$ cat config.mk
export PLATFORM = asap7
export DESIGN_NAME = write_back_stage
export DESIGN_NICKNAME = d
export VERILOG_FILES = /design/src/rtl/write_back_stage.sv
export SDC_FILE = /design/constraint.sdc
export NUM_CORES = 2
export LEC_CHECK = 0
export BUFFER_PORTS_ARGS = -buffer_cell BUFx2_ASAP7_75t_R
export CAP_MARGIN = 20
export CORE_MARGIN = 1
export CORE_UTILIZATION = 58
export CORNER = TC
export CTS_BUF_LIST = BUFx16f_ASAP7_75t_R
export CTS_CLUSTER_SIZE = 28
export DETAILED_ROUTE_END_ITERATION = 10
export MAX_ROUTING_LAYER = M5
export PLACE_DENSITY = 0.77
export SYNTH_ARGS = -nofsm -noshare
export SYNTH_HDL_FRONTEND = slang
export SYNTH_SLANG_ARGS = --single-unit
$ cat constraint.sdc
# times in ps, capacitances in fF
create_clock -name clock -period 480 [get_ports clock]
set_input_delay 24 -clock clock [delete_from_list [all_inputs] [get_ports clock]]
set_output_delay 24 -clock clock [all_outputs]
set_load 1 [all_outputs]
$ cat src/rtl/write_back_stage.sv
// rtl/write_back_stage.sv - write-back stage with 32 x DATA_W architectural register file
//
// Selects the write-back value from the memory stage and commits it to the
// register file. Two asynchronous read ports serve decode. The current write
// is exported for the forwarding unit. Retired valid instructions are counted.
//
// Optional feature macro: WB_BYPASS_EN
//   defined   : write-first bypass from the committing write to both read ports
//   undefined : read ports return stored register contents only
//
// Ports:
//   clock          in   rising-edge clock
//   reset_n        in   asynchronous active-low reset
//   wb_valid       in   live instruction from the memory stage
//   wb_reg_write   in   instruction writes a register
//   wb_mem_to_reg  in   1 = write mem_data, 0 = write ex_data
//   mem_data       in   load data
//   ex_data        in   ALU result
//   wb_rd          in   destination register index
//   rs_addr        in   read port A index
//   rt_addr        in   read port B index
//   rs_data        out  read port A data (combinational)
//   rt_data        out  read port B data (combinational)
//   fwd_we         out  a register write commits this cycle
//   fwd_rd         out  destination index of that write
//   fwd_data       out  value of that write
//   retired_count  out  number of valid instructions retired (wraps)

module write_back_stage #(
    parameter int DATA_W = 32,
    parameter int ADDR_W = 5
) (
    input  logic              clock,
    input  logic              reset_n,
    input  logic              wb_valid,
    input  logic              wb_reg_write,
    input  logic              wb_mem_to_reg,
    input  logic [DATA_W-1:0] mem_data,
    input  logic [DATA_W-1:0] ex_data,
    input  logic [ADDR_W-1:0] wb_rd,
    input  logic [ADDR_W-1:0] rs_addr,
    input  logic [ADDR_W-1:0] rt_addr,
    output logic [DATA_W-1:0] rs_data,
    output logic [DATA_W-1:0] rt_data,
    output logic              fwd_we,
    output logic [ADDR_W-1:0] fwd_rd,
    output logic [DATA_W-1:0] fwd_data,
    output logic [31:0]       retired_count
);

    localparam int NREGS = 1 << ADDR_W;

    logic [DATA_W-1:0] regs_q [NREGS];
    logic [DATA_W-1:0] regs_d [NREGS];
    logic [31:0]       retired_count_q;
    logic [31:0]       retired_count_d;

    logic [DATA_W-1:0] wdata;
    logic              we;

    assign wdata = wb_mem_to_reg ? mem_data : ex_data;

    // Gating with reset_n keeps a write presented during reset from reaching
    // the forwarding unit or the bypass path.
    assign we = reset_n & wb_valid & wb_reg_write & (wb_rd != '0);

    assign fwd_we        = we;
    assign fwd_rd        = wb_rd;
    assign fwd_data      = wdata;
    assign retired_count = retired_count_q;

    always_comb begin
        for (int i = 0; i < NREGS; i++) begin
            regs_d[i] = regs_q[i];
        end
        if (we) begin
            regs_d[wb_rd] = wdata;
        end
        // Register 0 is never stored to, whatever the index logic does.
        regs_d[0] = '0;
    end

    always_comb begin
        retired_count_d = retired_count_q;
        if (wb_valid) begin
            retired_count_d = retired_count_q + 32'd1;
        end
    end

    always_ff @(posedge clock or negedge reset_n) begin
        if (!reset_n) begin
            for (int i = 0; i < NREGS; i++) begin
                regs_q[i] <= '0;
            end
            retired_count_q <= '0;
        end else begin
            for (int i = 0; i < NREGS; i++) begin
                regs_q[i] <= regs_d[i];
            end
            retired_count_q <= retired_count_d;
        end
    end

    // Read ports resolve independently; index 0 is forced to zero even if a
    // bypass could match, since we already excludes wb_rd == 0.
    always_comb begin
        rs_data = '0;
        rt_data = '0;
        if (reset_n) begin
            if (rs_addr != '0) begin
                rs_data = regs_q[rs_addr];
`ifdef WB_BYPASS_EN
                if (we && (rs_addr == wb_rd)) begin
                    rs_data = wdata;
                end
`endif
            end
            if (rt_addr != '0) begin
                rt_data = regs_q[rt_addr];
`ifdef WB_BYPASS_EN
                if (we && (rt_addr == wb_rd)) begin
                    rt_data = wdata;
                end
`endif
            end
        end
    end

endmodule

* After elaboration in Yosys (flattened, before gate mapping)
Cells that the tools add are included.
Operators by class: $add $sub $neg 1, multipliers 0, divide/modulo/power cells 0, $lt $le $gt $ge 4, eq/ne operators 0, shifts and indexed selects 0, multiplexer cells 14, bitwise gates (word level) 6, reductions and logical operators 4
Operators with widths (number):
- 1024-bit bitwise mux | 1
- 32-bit binary-select mux with 5-bit select | 2
- 32-bit two-way mux | 10
- 32-bit demux with 5-bit select | 1
- 32-bit by 1-bit adder with 32-bit output, second input constant | 1
- 6-bit greater-or-equal comparator, second input constant | 3
- 5-bit NOT with 6-bit output | 3
- 5-bit nonzero test | 3
- 6-bit by 1-bit less-than comparator with 1-bit output, second input constant | 1
- 1-bit bitwise AND | 3
- 1-bit logical AND | 1
Storage, ports and cells: flip-flop bits (word level) 1024, latch bits 0, bits in writable memories 0, bits in read-only memories 0, output and inout port bits 134, logic and storage cells 61, memories kept 0

* Longest topological paths before layout
word-level depth 6, gate-level depth with buffers 8

* Least setup slack after synthesis
OpenSTA, ideal clock, no wires.
path type register -> register, start reg retired_count_q[18] (netlist: retired_count[18]), end reg retired_count_q[25] (netlist: retired_count[25]), library setup time 18.9 ps, arrival time 284.5 ps, data required time 461.1 ps, path slack 176.6 ps, cell stages (with the launch flop) 6, period minus slack after synthesis 303.4 ps, cell sequence DFFASRHQNx1 > OR5x1 > OR4x1 > OR5x1 > OR4x1 > XNOR2x2
Between the ends: word-level cells in the longest chain between the ends 1
Ends and longest elaborated chain:
- start, declared | line 55 | logic [31:0] retired_count_q;
- start signal, assigned | line 100 | retired_count_q <= retired_count_d;
- 32-bit by 1-bit adder with 32-bit output | line 86 | retired_count_d = retired_count_q + 32'd1;
Every way passes these cells. A chain may end at the register's enable or synchronous reset.

* Final worst setup path
start in rs_addr[1], end out rs_data[21]
Between the ends: word-level cells in the longest chain between the ends 6, elaborated cells between the ends (all ways) 7, those cells by class 5 x mux; 1 x bitwise; 1 x reduce/logical
Ends and longest elaborated chain:
- start, declared | line 41 | input logic [ADDR_W-1:0] rs_addr,
- 5-bit NOT with 6-bit output (not written as such) | line 111 | rs_data = regs_q[rs_addr];
- 32-bit binary-select mux with 5-bit select | line 111
- 32-bit two-way mux (not written as such) (2 in series) | line 111
- 32-bit two-way mux (*) | line 110 | if (rs_addr != '0) begin
- 32-bit two-way mux (*) | line 109 | if (reset_n) begin
- end, declared | line 43 | output logic [DATA_W-1:0] rs_data,
Mark *: on every way between the ends. The rest lies on a longest branch, timed or not. The select of a mux whose other input is x is not followed.

==> Implementation_results.wiki <==
{| class="wikitable"
! Metric !! Value
|-
| Status || complete, no violations
|-
| Critical Path Start || rs_addr[1]
|-
| Critical path buffer and inverter count || 4
|-
| Slowest cell delay on critical path || 62 ps
|-
| Number of instances in the synthesized netlist || 7117
|-
| Core area || 1610 um2
|-
| DRC violation count after routing || 0
|-
| Most used routing layer in global routing || M2
|-
| Required time of the critical path || 456 ps
|-
| Mean post-synth cell area || 0.132 um2
|-
| Die area || 1790 um2
|-
| Detailed-route wire length per cell || 3.41 um
|-
| Maximum Capacitance Violations || 0
|-
| Peak supply drop || 0.00417 V
|-
| Largest net degree at the start of global routing || 147
|-
| Final estimated routing congestion in global placement || 0.682
|-
| Fraction of synthesized cell area taken by the top area cell type || 0.412
|-
| Library cell with the largest summed area after synthesis || DFFASRHQNx1_ASAP7_75t_R
|-
| Final Max Slew Viols || 0
|-
| Cell at the slowest stage of the critical path || OA211x2_ASAP7_75t_R
|-
| Worst R2R Start || retired_count[3]
|-
| RSZ-0062 raised after global routing || no
|-
| Number of rows created at floorplan || 148
|-
| Number of clock buffers inserted by TritonCTS || 57
|-
| Crit path max-delay family || buffers and inverters
|-
| I/O Pins || 218
|-
| Final Util || 0.628
|-
| Reg-to-reg critical path endpoint || retired_count[30]
|-
| TritonCTS clock tree || done
|-
| Share of cells above drive strength 1 || 0.361
|-
| Maximum fanout encountered on the critical timing path || 49
|-
| Via count normalized by instance count || 9.19
|-
| H-Tree Level Count || 2
|-
| Setup TNS after final layout || 0 ps
|-
| Crit path arrival time || 439 ps
|-
| Number of input and output port buffers inserted || 217
|-
| TritonCTS Sinks || 1024
|-
| Overall routing resource usage || 0.240
|-
| #FFs+latches synth || 1024
|-
| Number of cell instances on the worst register-to-register path || 4
|-
| Leakage power || 783 nW
|-
| Placed wire-length estimate || 17300 um
|-
| Library cell used as clock root buffer || BUFx16f_ASAP7_75t_R
|-
| M2 track demand over resource in global routing || 0.432
|-
| Top area cells in the synthesized netlist || DFFASRHQNx1_ASAP7_75t_R (41%), NAND2x1_ASAP7_75t_R (15%), OA21x2_ASAP7_75t_R (13%)
|-
| Clock transition at the registers of the reported paths || 17 ps
|-
| Insertion delay to the later sink of the worst-skew pair || 95 ps
|-
| Yosys synthesis warning count || 1
|-
| Worst setup EP type || output pin
|-
| Slew Limit Headroom || 0.147
|-
| Highest achievable clock rate || 2160 MHz
|-
| Ant diodes || 0
|-
| Critical path cell sequence || BUFx8 -> INVx1 -> AND2x2 -> BUFx3 -> OA211x2 -> OR4x1 -> AO33x2 -> BUFx2
|-
| M4 wire len || 5450 um
|-
| Sum of routed wire segments on M2 || 8140 um
|-
| Area Overhead vs Synth || 7.16%
|-
| Number of nets in the layout || 8015
|-
| Share of synthesized area occupied by flip-flops and latches || 0.412
|-
| Min-delay worst type || in -> reg
|-
| Count of endpoints failing hold in the final timing report || 0
|-
| Critical Path Stages || 8
|-
| Congestion Overflow GR || 0
|-
| Summed instance area of the synthesized netlist || 942 um2
|-
| Start-to-end type of the worst setup path || in -> out
|-
| Minimum setup slack among reg-to-reg paths || 144 ps
|-
| Slew of the pin with the lowest slew margin || 273 ps
|-
| DRT iter0 DRCs || 2903
|-
| Vertical die dimension || 42.3 um
|-
| Fin crit period || 463 ps
|-
| Period utilisation layout || 0.964
|-
| Distinct cells, synth || 26
|-
| First-pass GRT wire length || 40700 um
|-
| Total M3 wirelength after detailed routing || 14100 um
|-
| Capturing instance or port of the critical path || rs_data[21]
|-
| Clock Tree Buf Depth || 3
|-
| Starting density of the core || 0.586
|-
| DIE WIDTH || 42.3 um
|-
| Count of endpoints failing setup in the final report || 0
|-
| Final antenna-violating net count || 0
|-
| Vias after detailed routing || 76700
|-
| M4 GRT Util || 0.0548
|-
| Number of iterations in the first detailed-routing pass || 6
|-
| M3 GRT Util || 0.385
|-
| Worst Setup Start Kind || input port
|-
| Total length of routed wires || 28400 um
|-
| Setup skew after layout || 7.76 ps
|-
| Via count of the first global-routing pass || 64200
|-
| Total power divided by cell area || 6240 nW/um2
|}
## per-layer routing
layer,vias to the layer above,part of all wire
M1,25100,-
M2,42400,0.29
M3,8590,0.50
M4,680,0.19
M5,0,0.027
M6,0,0
M7,-,0
## sequential cells by signal (all words and copies together), names as in the netlist
name           flops
retired_count     32
regs_q           992
## worst min-delay path by stage
stage	start	endpoint	slack [ps]	cells past startpoint
2_1_floorplan	reset_n	regs_q[0]	3	0
3_3_place_gp	reset_n	regs_q[160]	32	1
3_5_place_dp	reset_n	regs_q[32]	30	1
4_1_cts	wb_valid	retired_count[0]	2	4
5_1_grt	wb_valid	retired_count[0]	10	4
6_report	wb_valid	retired_count[0]	15	4
## synth_stat cells (all sizes together)
master,number
NAND2,1655
OA21,1184
DFFASRHQN,1024
OA211,960
BUF,752
INV,529
AO21,417
OR4,208
OR3,145
NOR2,74
AO33,64
AND2,49
XNOR2,26
OR2,8
OR5,8
AND3,4
OAI21,4
AOI21,2
AND4,1
AND5,1
NAND3,1
TIEHI,1
## tightest hold or removal path: stages
cell and delay [ps]:
BUFx2_ASAP7_75t_R 15, BUFx2_ASAP7_75t_R 29, BUFx2_ASAP7_75t_R 27, XNOR2x2_ASAP7_75t_R 25
## stage by stage
| step | hold WS (ps) | instances | instance area (um2) | setup WS, ps | power (mW) |
|---|---|---|---|---|---|
| global route | 9.72 | 8349 | 1010 | 17.4 | 6.42 |
| finish | 14.5 | 8349 | 1010 | 17.3 | 6.29 |
| global placement | 31.6 | 8224 | 986 | 56.4 | 4.48 |
| detailed placement | 29.9 | 8224 | 986 | 55.1 | 4.50 |
| floorplan | 2.84 | 8140 | 987 | 177 | 4.20 |
| CTS | 2.09 | 8348 | 1010 | 53.4 | 6.25 |
## cell usage in the layout, fill, tap and decap left out, types with 57 or more instances in the layout
| cell type | instances |
|---|---|
| NAND2x1_ASAP7_75t_R | 1655 |
| OA21x2_ASAP7_75t_R | 1184 |
| DFFASRHQNx1_ASAP7_75t_R | 1024 |
| TIEHIx1_ASAP7_75t_R | 1024 |
| OA211x2_ASAP7_75t_R | 960 |
| INVx1_ASAP7_75t_R | 528 |
| AO21x1_ASAP7_75t_R | 417 |
| BUFx2_ASAP7_75t_R | 228 |
| OR4x1_ASAP7_75t_R | 208 |
| BUFx3_ASAP7_75t_R | 175 |
| OR3x1_ASAP7_75t_R | 145 |
| NOR2x1_ASAP7_75t_R | 74 |
| AO33x2_ASAP7_75t_R | 64 |
| BUFx6f_ASAP7_75t_R | 61 |
| BUFx16f_ASAP7_75t_R | 57 |
## logic make-up after synthesis
group,count (synthesis),share of synthesized area
other,1,0.0000464
flip-flops,1024,0.412
XOR/XNOR,26,0.00446
AND/OR/NAND/NOR,2154,0.204
buffers and inverters,1281,0.0831
AO/OA/AOI/OAI,2631,0.297
## cell type report
type                    instances  area [um2]
tie cells                    1024        44.8
inverters                     529        23.3
fillers                      8427         598
repair buffers                484        45.0
multi-input cells            4811         475
well taps                     371        10.8
clock inverters                49        3.56
flip-flops and latches       1024         388
clock buffers                  57        18.3
## power breakdown
part / internal (mW) / switching [mW]
combinational: 0.883 / 0.867
clock: 0.850 / 0.948
sequential: 2.50 / 0.247
total: 4.23 / 2.06
## what timing repair did
item,4_1_cts,5_1_grt
gates resized for setup,0,0
setup buffers,0,0
hold buffers,18,0
endpoints found under the hold margin,219,0
Note: power is estimated with default switching activity, not from simulation.
